===== config.mk =====
export PLATFORM = ihp-sg13g2
export DESIGN_NAME = deserializer
export DESIGN_NICKNAME = d
export VERILOG_FILES = /design/src/rtl/deserializer_pkg.sv /design/src/rtl/deserializer_hamming_decode.sv /design/src/rtl/deserializer.sv
export SDC_FILE = /design/constraint.sdc
export NUM_CORES = 1
export LEC_CHECK = 0
export ABC_AREA = 1
export BUFFER_PORTS_ARGS = -buffer_cell sg13g2_buf_1
export CAP_MARGIN = 5
export CORE_MARGIN = 20
export CORE_UTILIZATION = 31
export CTS_BUF_LIST = sg13g2_buf_4
export DETAILED_ROUTE_END_ITERATION = 12
export PLACE_DENSITY_LB_ADDON = 0.3
export SLEW_MARGIN = 10
export SYNTH_ARGS = -nofsm -noshare
export SYNTH_HDL_FRONTEND = slang
export SYNTH_HIERARCHICAL = 1
export SYNTH_SLANG_ARGS = --single-unit

===== constraint.sdc =====
create_clock -name clk_i -period 1.2 [get_ports clk_i]
set_clock_uncertainty 0.05 [all_clocks]
set_input_delay 0.24 -clock clk_i [delete_from_list [all_inputs] [get_ports clk_i]]
set_output_delay 0.24 -clock clk_i [all_outputs]
set_load 0.005 [all_outputs]

===== src/rtl/deserializer_pkg.sv =====
// Shared types and elaboration-time helpers for the deserializer slice.
package gray_area_package;
  typedef enum logic [0:0] {
    ST_IDLE = 1'b0,
    ST_RECV = 1'b1
  } state_t;
endpackage

package deserializer_pkg;
  // Smallest p with 2^p >= data_width + p + 1.
  function automatic int unsigned hamming_code_bits(input int unsigned dw);
    int unsigned p;
    p = 0;
    for (int unsigned i = 1; i < 32; i++)
      if (p == 0 && (32'd1 << i) >= dw + i + 1) p = i;
    return p;
  endfunction

  // Codeword position (1-based) carrying data bit k: the k-th non-power-of-two.
  function automatic int unsigned hamming_data_pos(input int unsigned k);
    int unsigned pos;
    int unsigned cnt;
    pos = 0;
    cnt = 0;
    for (int unsigned p = 3; p < 2048; p++)
      if (pos == 0 && (p & (p - 1)) != 0) begin
        if (cnt == k) pos = p;
        cnt++;
      end
    return pos;
  endfunction
endpackage


===== src/rtl/deserializer_hamming_decode.sv =====
// Registered single-error-correcting Hamming decode of one received codeword.
module hamming_decode
  import deserializer_pkg::*;
#(
  parameter  int unsigned DATA_WIDTH  = 8,
  localparam int unsigned CODE_BITS   = hamming_code_bits(DATA_WIDTH),
  localparam int unsigned CODED_WIDTH = DATA_WIDTH + CODE_BITS
) (
  input  logic                   clk_i,
  input  logic                   rst_n_i,
  input  logic [CODED_WIDTH-1:0] code_i,
  input  logic                   valid_i,
  output logic [DATA_WIDTH-1:0]  data_o,
  output logic                   err_corrected_o,
  output logic                   err_uncorrectable_o,
  output logic                   valid_o
);

  // code_i carries the payload in its upper bits and the parity field below it.
  logic [DATA_WIDTH-1:0]  rx_data;
  logic [DATA_WIDTH-1:0]  fix_data;
  logic [CODE_BITS-1:0]   rx_par;
  logic [CODE_BITS-1:0]   syn;
  logic [CODED_WIDTH-1:0] cw;
  logic                   unc;
  logic                   cor;

  assign rx_data = code_i[CODED_WIDTH-1 -: DATA_WIDTH];
  assign rx_par  = code_i[CODE_BITS-1:0];

  function automatic logic [CODED_WIDTH-1:0] pmask(input int unsigned i);
    logic [CODED_WIDTH-1:0] m;
    m = '0;
    for (int unsigned p = 1; p <= CODED_WIDTH; p++)
      if (((p >> i) & 1) != 0) m = m | (CODED_WIDTH'(1) << (p - 1));
    return m;
  endfunction

  // cw bit j holds codeword position j+1.
  for (genvar k = 0; k < DATA_WIDTH; k++) begin : g_data
    localparam int unsigned P = hamming_data_pos(k);
    assign cw[P-1]     = rx_data[k];
    assign fix_data[k] = rx_data[k] ^ (syn == CODE_BITS'(P));
  end

  for (genvar i = 0; i < CODE_BITS; i++) begin : g_par
    localparam logic [CODED_WIDTH-1:0] MASK = pmask(i);
    assign cw[(1 << i) - 1] = rx_par[i];
    assign syn[i]           = ^(cw & MASK);
  end

  assign unc = 32'(syn) > CODED_WIDTH;
  assign cor = (syn != '0) && !unc;

  always_ff @(posedge clk_i or negedge rst_n_i) begin
    if (!rst_n_i) begin
      data_o              <= '0;
      err_corrected_o     <= 1'b0;
      err_uncorrectable_o <= 1'b0;
      valid_o             <= 1'b0;
    end else begin
      valid_o <= valid_i;
      if (valid_i) begin
        data_o              <= fix_data;
        err_corrected_o     <= cor;
        err_uncorrectable_o <= unc;
      end
    end
  end

endmodule


===== src/rtl/deserializer.sv =====
// Framed serial-to-parallel converter with optional Hamming correction stage.
module deserializer
  import deserializer_pkg::*;
  import gray_area_package::*;
#(
  parameter int unsigned DATA_WIDTH = 8,
  parameter int unsigned HAS_ECC    = 0
) (
  input  logic                  clk_i,
  input  logic                  rst_n_i,
  input  logic                  serial_in_i,
  input  logic                  enable_i,
  input  logic                  start_i,
  output logic [DATA_WIDTH-1:0] parallel_out_o,
  output logic                  valid_out_o,
  output logic                  err_corrected_o,
  output logic                  err_uncorrectable_o
);

  localparam int unsigned CODE_BITS = hamming_code_bits(DATA_WIDTH);
  localparam int unsigned N         = (HAS_ECC != 0) ? DATA_WIDTH + CODE_BITS : DATA_WIDTH;
  localparam int unsigned CNT_W     = $clog2(N + 1);

  state_t           state;
  logic [CNT_W-1:0] cnt;
  logic [N-1:0]     shreg;
  logic [N-1:0]     shreg_next;
  logic             last_bit;
  logic             frame_done;

  always_comb begin
    shreg_next = {shreg[N-2:0], serial_in_i};
    last_bit   = enable_i && !start_i && (state == ST_RECV) && (cnt == CNT_W'(N - 1));
  end

  // A start bit always wins: it opens a frame from IDLE or aborts one in RECV.
  always_ff @(posedge clk_i or negedge rst_n_i) begin
    if (!rst_n_i) begin
      state      <= ST_IDLE;
      cnt        <= '0;
      shreg      <= '0;
      frame_done <= 1'b0;
    end else begin
      frame_done <= 1'b0;
      if (enable_i && start_i) begin
        state <= ST_RECV;
        cnt   <= CNT_W'(1);
        shreg <= N'(serial_in_i);
      end else if (enable_i && state == ST_RECV) begin
        shreg <= shreg_next;
        if (last_bit) begin
          state      <= ST_IDLE;
          cnt        <= '0;
          frame_done <= 1'b1;
        end else begin
          cnt <= cnt + 1'b1;
        end
      end
    end
  end

  if (HAS_ECC != 0) begin : g_ecc
    // Decoder samples shreg while frame_done is high, before a back-to-back frame overwrites it.
    hamming_decode #(
      .DATA_WIDTH(DATA_WIDTH)
    ) u_decode (
      .clk_i              (clk_i),
      .rst_n_i            (rst_n_i),
      .code_i             (shreg),
      .valid_i            (frame_done),
      .data_o             (parallel_out_o),
      .err_corrected_o    (err_corrected_o),
      .err_uncorrectable_o(err_uncorrectable_o),
      .valid_o            (valid_out_o)
    );
  end else begin : g_raw
    logic [DATA_WIDTH-1:0] data_q;

    always_ff @(posedge clk_i or negedge rst_n_i) begin
      if (!rst_n_i) begin
        data_q <= '0;
      end else if (last_bit) begin
        data_q <= shreg_next[DATA_WIDTH-1:0];
      end
    end

    assign parallel_out_o      = data_q;
    assign valid_out_o         = frame_done;
    assign err_corrected_o     = 1'b0;
    assign err_uncorrectable_o = 1'b0;
  end

endmodule


Word-level counts from Yosys, hierarchy flattened
Cells that the tools add are included.
W data, S select, Z words.

cells by class
  equality and inequality tests = 1
  shift operators = 0
  $lt $le $gt $ge = 0
  multiply operators = 0
  muxes and demuxes = 11
  bitwise logic cells = 0
  reductions and logical operators = 9
  $add $sub $neg = 1
  divide/modulo/power cells = 0

operators with widths
  cell                   number
  $mux W7                2
  $mux W4                3
  $mux W1                6
  $logic_and A1 B1 Y1    5
  $add A4 B1 Y4 const B  1
  $eq A4 B3 Y1 const B   1
  $reduce_bool A2 Y1     2
  $reduce_and A2 Y1      1
  $logic_not A1 Y1       1

word-level totals
  bits in latches = 0
  logic and storage cells = 27
  output and inout port bits = 11
  memories kept = 0
  bits of input ports = 5
  bits in writable memories = 0
  bits in read-only memories = 0
  flip-flop bits (word level) = 21

Longest topological paths before layout
Gate-level depths: netlist of run 1.

  word-level depth = 7
  mapped depth = 5
  depth with buffers taken out = 5

Worst setup path after synthesis of run 1
No wires, ideal clock.

  kind = input port to flip-flop
  from = input port enable_i
  to = register g_raw.data_q[5] (netlist: parallel_out_o[5])
  cell stages on the path = 5
  path slack = 0.320 ns
  buffers on the path = 1
  required time = 1.030 ns
  library setup time = 0.120 ns
  arrival = 0.710 ns
  path through = nand2_2 -> nor2_2 -> buf_2 -> nand3_1 -> nand2_1

between the ends
  word-level cells in the longest chain between the ends = 3

ends and longest elaborated chain
  what                              RTL line            source
  start, declared                   deserializer.sv:12  input logic enable_i,
  $logic_and A1 B1 Y1 (3 in a row)  deserializer.sv:33  last_bit = enable_i && !start_i && (state == ST_RECV) && (cnt == CNT_W'(N - 1));
  end signal, assigned              deserializer.sv:83  data_q <= shreg_next[DATA_WIDTH-1:0];
  end, declared                     deserializer.sv:77  logic [DATA_WIDTH-1:0] data_q;

No other way between the ends.
A chain may end at the register's enable or synchronous reset.

Final worst setup path of run 1
  from = register state
  to = register g_raw.data_q[2] (netlist: parallel_out_o[2])

between the ends
  word-level cells in the longest chain between the ends = 2

ends and longest elaborated chain
  what                              RTL line            source
  start, declared                   deserializer.sv:24  state_t state;
  start signal, assigned            deserializer.sv:39  state <= ST_IDLE;
  start signal, assigned            deserializer.sv:46  state <= ST_RECV;
  start signal, assigned            deserializer.sv:52  state <= ST_IDLE;
  $logic_and A1 B1 Y1 (2 in a row)  deserializer.sv:33

No other way between the ends.

==> flow_summary_export.csv, run 1 <==
group,metric,value,unit
job,max-cap-violations,0,
synth,synth_comb_area_leader,"simple AND/OR/NAND/NOR gates",
hold_path,hold_path.class,"primary input to flip-flop",
critical_path,worst-setup-path-type,"flip-flop to flip-flop",
critical_path,cp-startpoint,"state",
drt,drt-pass1-iter-count,3,
synth,synth_area,0.00161,sq mm
critical_path,path_cells,"nand2_2, nor2_2, buf_1, nand3_1, nand2_1",
cells_and_area,syn2layout_area_growth,14.0,%
synth,avgSynthCellArea,17.1,sq um
cells_and_area,nNetsFinal,125,
drt,drc,0,
grt,antenna_found_initial,0,
drt,viasPerCell,5.12,
drt,finalWirelength,2500,microns
clocking,cts.sinks,21,
critical_path,worstReg2RegStart,"state",
clocking,cts_root_buf,"buf_4",
synth,synth_area_leaders,"dfrbpq_1 (64%), nand2_1 (14%), nand3_1 (5.1%)",
drt,drt_iter0_markers,38,
drt,vias,620,
synth,ys_seq_area_share,64.1,%
synth,netlist_instances,94,
clocking,cts_buffers,5,
place,port_buffers,13,
sta,hold_viol_final,0,
critical_path,reg2reg_depth,5,
floorplanning,dieArea,0.0125,sq mm
synth,synthMuxAreaShare,0,%
synth,ys_seq_elements,21,
cells_and_area,seqCellArea,0.00103,sq mm
floorplanning,tap-cell-count,0,
hold_path,min-delay-start,"serial_in_i",
clocking,cts_setup_buffers,0,
critical_path,crit_arrival,0.96,ns
clocking,clk_latency,0.19,ns
place,globalplace.congestion,0.490,
synth,synth_top_cell_area_share,64.1,%
synth,synth_compound_gate_area_share,5.65,%
power,leakage,191,nW
sta,min_period,0.942,ns
sta,setup_violations,0,
sta,fmax,1060,MHz
sta,setup_tns,0,ns
cells_and_area,drive_above_1_share,8.26,%
critical_path,cpMaxStageDelayCell,"dfrbpq_1",
grt,grt_usage,3.26,%
floorplanning,row_count,18,
critical_path,crit_required,1.22,ns
grt,grt_pass1_vias,697,
synth,netlist.top_cell.by_area,"dfrbpq_1",
grt,grt_pass1_wl,4200,microns
place,dpl.hpwl,1940,microns
synth,synthXorXnorAreaFrac,0.904,%
floorplanning,core_area,0.00487,sq mm
critical_path,cp_num_cells,5,
cells_and_area,multiInputGateArea,481,sq um
clocking,cts_buffer_depth,2,
critical_path,worstPathMaxFanout,8,
sta,tightest_slew,0.237,ns
floorplanning,io_pins,16,
clocking,cts_tree,"built",
clocking,cts_htree_levels,2,
drt,ant_nets,0,
clocking,cts_resized,0,
critical_path,startpoint_type,"flip-flop",
floorplanning,initial_utilization,33.0,%
sta,fin_hold_ws,0.176,ns
power,power-per-cell-area,787,mW/mm^2
synth,yosysUniqueCellTypes,15,
sta,finalMaxSlewViolations,0,
sta,drv_fanout,0,
sta,post-route-period-util,78.5,%
cells_and_area,n_fill_cell,333,
synth,synth_warnings,3,
hold_path,min_path_cells,3,
critical_path,slowest_delay,0.20,ns
clocking,clk_pin_slew,0.04,ns
sta,relSlewSlack,90.5,%
floorplanning,die_h,112,microns
grt,grt_overflow,0,
power,ir_worst_vdd,3970,uV
clocking,hold_buffers,0,
sta,rsz0062_at_grt,"false",
floorplanning,dieWidth,112,microns
run_status,status,"completed",
critical_path,critPathBufInv,1,
critical_path,cp-end-kind,"flip-flop",
critical_path,crit_family,"simple AND/OR/NAND/NOR gates",
cells_and_area,final_util,37.6,%
grt,grt_max_degree,9,
drt,wl_per_cell,20.7,microns
cells_and_area,num_antenna_cells,0,
synth,yosys.area_share.simple,23.4,%
==> path summary, 6_finish.rpt <==
path	slack, ns	to
setup / recovery	0.26	parallel_out_o[2]
hold / removal	0.18	parallel_out_o[0]
setup reg to reg	0.26	parallel_out_o[2]
hold reg to reg	0.24	parallel_out_o[2]
max in group asynchronous	0.55	shreg[6]
min in group asynchronous	0.30	parallel_out_o[1]
==> power breakdown <==
group | total (mW) | switching [mW] | internal, mW
clock network | 0.317 | 0.156 | 0.161
registers | 1.03 | 0.0193 | 1.01
logic | 0.0956 | 0.0606 | 0.0350
==> cells in the mapped netlist, drive strengths merged <==
cell	n
a21oi	1
buf	3
dfrbpq	21
inv	12
nand2	33
nand3	9
nor2	2
nor2b	1
nor3	1
o21ai	9
tielo	1
xnor2	1
==> state kept, by name, indices dropped and copies added, names as in the netlist <==
signal / cells
state: 1
valid_out_o: 1
shreg: 7
cnt: 4
parallel_out_o: 8
==> worst min-delay path, stage by stage <==
cell and delay [ns]:
buf_1 0.06, nand3_1 0.04, nand2_1 0.04
==> per-layer routing <==
metal,wire [microns],track usage (%),vias to the layer above
Metal3,1150,5.39,0
Metal1,-,-,361
Metal4,0,0,0
Metal5,0,0,-
Metal2,1350,7.96,259
==> metrics by stage <==
stage | total power [mW] | cells | instance area (sq um) | setup WS [ns]
floorplan | 1.10 | 95 | 1610 | 0.320
global placement | 1.14 | 113 | 1740 | 0.171
detailed placement | 1.14 | 113 | 1740 | 0.145
CTS | 1.45 | 121 | 1830 | 0.244
global route | 1.51 | 121 | 1830 | 0.160
finish | 1.44 | 121 | 1830 | 0.258
==> area by class of cell <==
| cell class | count | share of cell area [%] |
|---|---|---|
| flip-flops and latches | 21 | 56.2 |
| multi-input cells | 57 | 26.3 |
| repair buffers | 21 | 8.33 |
| clock buffers | 5 | 3.96 |
| inverters | 12 | 3.57 |
| clock inverters | 3 | 0.892 |
| tie cells | 2 | 0.793 |
==> cell usage in the layout (no fill, tap or decap), drive strengths merged <==
| cell | instances |
|---|---|
| nand2 | 33 |
| buf | 26 |
| dfrbpq | 21 |
| inv | 15 |
| o21ai | 9 |
| nand3 | 9 |
| tielo | 2 |
| nor2 | 2 |
| nor3 | 1 |
| nor2b | 1 |
| a21oi | 1 |
| xnor2 | 1 |
==> kinds of logic (layout without fill, tap and decap cells) <==
group                  after synthesis  count (layout)
AND/OR/NAND/NOR                     46              46
flip-flops                          21              21
buffers and inverters               15              41
AO/OA/AOI/OAI                       10              10
other                                1               2
XOR/XNOR                             1               1
(Power assumes the default switching activity.)
==> inputs of run 2 (changes only) <==
Clock period 1.2 ns to 1 ns, I/O delays scaled along.
==> flow_summary_export.csv, run 2 (same netlist as run 1, synthesis figures left out) <==
group,metric,value,unit
cells_and_area,nNetsFinal,126,
drt,vias,639,
sta,relSlewSlack,92.7,%
job,max-cap-violations,0,
clocking,cts_buffers,5,
grt,grt_max_degree,9,
critical_path,cp-end-kind,"flip-flop",
critical_path,crit_arrival,0.92,ns
cells_and_area,syn2layout_area_growth,16.0,%
drt,wl_per_cell,20.7,microns
power,power-per-cell-area,930,mW/mm^2
place,dpl.hpwl,1960,microns
critical_path,r2r_end,"parallel_out_o[1]",
power,ir_worst_vdd,4180,uV
sta,finalMaxSlewViolations,0,
floorplanning,die_h,112,microns
critical_path,crit_required,1.02,ns
critical_path,endpoint,"parallel_out_o[1]",
clocking,cts_htree_levels,2,
sta,setup_tns,0,ns
clocking,cts_tree,"built",
critical_path,worstPathMaxFanout,7,
sta,fmax,1120,MHz
critical_path,reg2reg_depth,5,
drt,drt-pass1-iter-count,3,
place,globalplace.congestion,0.489,
clocking,cts_setup_buffers,0,
grt,grt_pass1_vias,689,
cells_and_area,drive_above_1_share,10.7,%
run_status,status,"completed",
sta,rsz0062_at_grt,"false",
drt,viasPerCell,5.24,
critical_path,startpoint_type,"flip-flop",
sta,setup_violations,0,
clocking,cts_root_buf,"buf_4",
cells_and_area,final_util,38.3,%
critical_path,worstReg2RegStart,"cnt[0]",
drt,finalWirelength,2530,microns
sta,tightest_slew,0.184,ns
power,leakage,190,nW
grt,grt_overflow,0,
floorplanning,io_pins,16,
floorplanning,initial_utilization,33.0,%
place,post_dp_cell_area,0.00177,sq mm
critical_path,cp-startpoint,"cnt[0]",
cells_and_area,finalInstanceArea,0.00186,sq mm
clocking,hold_buffers,0,
clocking,clk_pin_slew,0.04,ns
floorplanning,dieArea,0.0125,sq mm
grt,grt_pass1_wl,4360,microns
cells_and_area,mostFrequentLayoutCells,"nand2_1 (30), dfrbpq_1 (21), buf_1 (19)",
cells_and_area,num_antenna_cells,0,
sta,post-route-period-util,89.7,%
cells_and_area,final_common_cell,"nand2_1",
sta,fin_ws,0.103,ns
grt,grt_usage,3.34,%
critical_path,r2r_slack,0.10,ns
grt,antenna_found_initial,0,
drt,drt_iter0_markers,35,
hold_path,hold_path.class,"primary input to flip-flop",
floorplanning,row_count,18,
drt,ant_nets,0,
floorplanning,tap-cell-count,0,
clocking,cts.sinks,21,
sta,drv_fanout,0,
clocking,cts_buffer_depth,2,
floorplanning,core_area,0.00487,sq mm
place,dp_slack,0.0305,ns
drt,drc,0,
floorplanning,dieWidth,112,microns
critical_path,worst-setup-path-type,"flip-flop to flip-flop",
cells_and_area,largest_reg_flops,8,
clocking,cts_resized,0,
place,port_buffers,13,
sta,min_period,0.897,ns
clocking,clk_latency,0.19,ns
sta,hold_viol_final,0,
==> run 2: changes by cell type in the layout (fill, tap and decap cells not counted), sizes merged <==
cell  before  now
buf       26   27
==> run 2: how the worst min path moves through the flow <==
stage                      start                end  slack [ns]  depth (start not counted)
2_1_floorplan             cnt[3]             cnt[3]        0.22                          1
3_3_place_gp   parallel_out_o[4]  parallel_out_o[4]        0.22                          2
3_5_place_dp   parallel_out_o[2]  parallel_out_o[2]        0.23                          2
4_1_cts              serial_in_i           shreg[0]        0.13                          3
5_1_grt              serial_in_i  parallel_out_o[0]        0.14                          3
6_report             serial_in_i           shreg[0]        0.14                          3
==> run 2: area by class of cell <==
class / count / area [sq um]
clock inverter: 3 / 16.3
clock buffer: 5 / 72.6
inverter: 12 / 65.3
multi-input combinational: 57 / 481
timing repair buffer: 22 / 185
tie: 2 / 14.5
sequential: 21 / 1030
fill: 328 / 3000
==> run 2: metrics by stage <==
stage          cells  power, mW  hold slack [ns]
5_1_grt          122       1.82            0.145
2_1_floorplan     95       1.32            0.217
3_5_place_dp     114       1.37            0.230
4_1_cts          122       1.75            0.129
6_report         122       1.73            0.138
3_3_place_gp     114       1.37            0.224
==> run 2: per-layer routing <==
metal | GRT usage (%) | vias up | wire length [microns] | share of wire [%]
Metal1 | - | 362 | - | -
Metal2 | 8.47 | 273 | 1410 | 56
Metal3 | 5.30 | 4 | 1110 | 44
Metal4 | 0 | 0 | 9 | 0.36
Metal5 | 0 | - | 0 | 0
==> run 2: where the power goes <==
group | internal (mW) | total [mW] | switching, mW
Sequential | 1.21 | 1.23 | 0.0233
Clock | 0.193 | 0.374 | 0.181
Combinational | 0.0481 | 0.125 | 0.0764
Total | 1.45 | 1.73 | 0.281
==> run 2: worst max-delay path, cell delays in order (launching register included) <==
cell	delay, ns
dfrbpq_1	0.20
nand2_2	0.08
nor3_2	0.12
buf_1	0.17
nand3_1	0.10
nand2_1	0.05
==> inputs of run 3 (changes only) <==
Settings changed: BUFFER_PORTS_ARGS -buffer_cell sg13g2_buf_1 to default, DONT_BUFFER_PORTS from default to 1.
==> flow_summary_export.csv, run 3 (same netlist as run 1, synthesis figures left out) <==
group,metric,value,unit
run_status,status,"completed",
drt,vias,599,
floorplanning,dieArea,0.0125,sq mm
job,max-cap-violations,0,
floorplanning,initial_utilization,33.0,%
clocking,clk_latency,0.19,ns
drt,dr_wl_metal4,0,microns
clocking,cts.sinks,21,
clocking,cts_resized,0,
drt,wl_per_cell,22.5,microns
floorplanning,die_h,112,microns
power,ir_worst_vdd,3370,uV
grt,grt_max_degree,22,
power,power-per-cell-area,982,mW/mm^2
power,p_seq_share,72.1,%
floorplanning,row_count,18,
clocking,cts_tree,"built",
cells_and_area,drive_above_1_share,12.0,%
hold_path,hold_path.class,"primary input to asynchronous set/reset pin",
sta,fmax,1110,MHz
drt,drc,0,
floorplanning,tap-cell-count,0,
clocking,hold_buffers,0,
floorplanning,dieWidth,112,microns
power,clkPwrFrac,22.9,%
critical_path,r2r_slack,0.1,ns
clocking,clk_pin_slew,0.05,ns
drt,ant_nets,0,
drt,drt_iter0_markers,27,
sta,setup_violations,0,
critical_path,worstPathMaxFanout,6,
cells_and_area,largest_reg_flops,8,
grt,grt_pass1_wl,4020,microns
drt,finalWirelength,2430,microns
grt,grt_usage,3.19,%
sta,relSlewSlack,94.5,%
drt,viasPerCell,5.55,
power,leakage,197,nW
sta,min_period,0.902,ns
floorplanning,core_area,0.00487,sq mm
sta,tightest_slew,0.137,ns
sta,hold_viol_final,0,
clocking,cts_buffers,5,
sta,finalMaxSlewViolations,0,
floorplanning,io_pins,16,
clocking,cts_htree_levels,2,
cells_and_area,final_common_cell,"nand2_1",
power,power,1.72,mW
clocking,cts_root_buf,"buf_4",
place,dpl.hpwl,1710,microns
cells_and_area,final_util,35.9,%
drt,wl_metal2,1250,microns
critical_path,crit_required,1.03,ns
grt,grt_overflow,0,
drt,wl_metal3,1190,microns
place,port_buffers,0,
sta,drv_fanout,0,
power,p_int,1.44,mW
cells_and_area,mostFrequentLayoutCells,"nand2_1 (30), dfrbpq_1 (21), inv_1 (15)",
power,comb_power_share,5.1,%
critical_path,startpoint_type,"flip-flop",
critical_path,worst-setup-path-type,"flip-flop to flip-flop",
clocking,cts_setup_buffers,0,
power,p_sw_share,16.1,%
clocking,cts_buffer_depth,2,
grt,grt_pass1_vias,646,
critical_path,crit_arrival,0.93,ns
cells_and_area,num_antenna_cells,0,
power,netSwitchingPower,277,uW
place,globalplace.congestion,0.480,
cells_and_area,nNetsFinal,112,
cells_and_area,syn2layout_area_growth,8.81,%
sta,post-route-period-util,90.2,%
grt,antenna_found_initial,0,
critical_path,cp-end-kind,"flip-flop",
drt,drt-pass1-iter-count,4,
## run 3: cell types whose count changed in the layout (fill, tap and decap cells not counted)
cell and delta:
buf_1 -14, buf_8 -1, buf_2 +1
## run 3: layer usage
metal,vias to the layer above,global-route usage [%],share of wire [%]
Metal3,0,5.59,49
Metal5,-,0,0
Metal2,264,7.38,51
Metal1,335,-,-
Metal4,0,0,0
## run 3: power by group through the flow
stage / Clock (mW) / Combinational, mW / Sequential [mW]
finish: 0.392 / 0.0872 / 1.24
detailed placement: 0 / 0.0850 / 1.25
global placement: 0 / 0.0842 / 1.25
global route: 0.437 / 0.103 / 1.24
CTS: 0.402 / 0.0864 / 1.24
floorplan: 0 / 0.0703 / 1.24
## run 3: final cells by class
| type | count | area, sq um |
|---|---|---|
| clock buffers | 5 | 72.6 |
| clock inverters | 3 | 16.3 |
| fillers | 327 | 3120 |
| inverters | 12 | 65.3 |
| multi-input cells | 57 | 481 |
| flip-flops and latches | 21 | 1030 |
| tie cells | 2 | 14.5 |
| repair buffers | 8 | 68.9 |
## run 3: path summary, 6_finish.rpt
check / start / to / depth (start not counted)
max: state / parallel_out_o[5] / 5
min: rst_n_i / cnt[3] / 0
max reg2reg: state / parallel_out_o[5] / 5
min reg2reg: cnt[3] / cnt[3] / 1
max in group asynchronous: rst_n_i / parallel_out_o[2] / 0
min in group clk_i: serial_in_i / shreg[0] / 2
## run 3: critical path, cell delays in order, from the launching register on
cell	delay, ns
dfrbpq_1	0.20
nand2_2	0.09
nor2_2	0.13
buf_1	0.14
nand3_1	0.11
nand2_1	0.05
## run 3: stage by stage
step | cells | hold WS, ns | worst slack (ns) | TNS [ns] | area (sq um)
after floorplan | 95 | 0.217 | 0.157 | 0 | 1610
after detailed placement | 97 | 0.237 | 0.0980 | 0 | 1640
after global placement | 97 | 0.237 | 0.0910 | 0 | 1640
after CTS | 105 | 0.0489 | 0.0807 | 0 | 1730
after global routing | 108 | 0.0375 | -0.0107 | -0.0204 | 1750
final | 108 | 0.0524 | 0.0983 | 0 | 1750
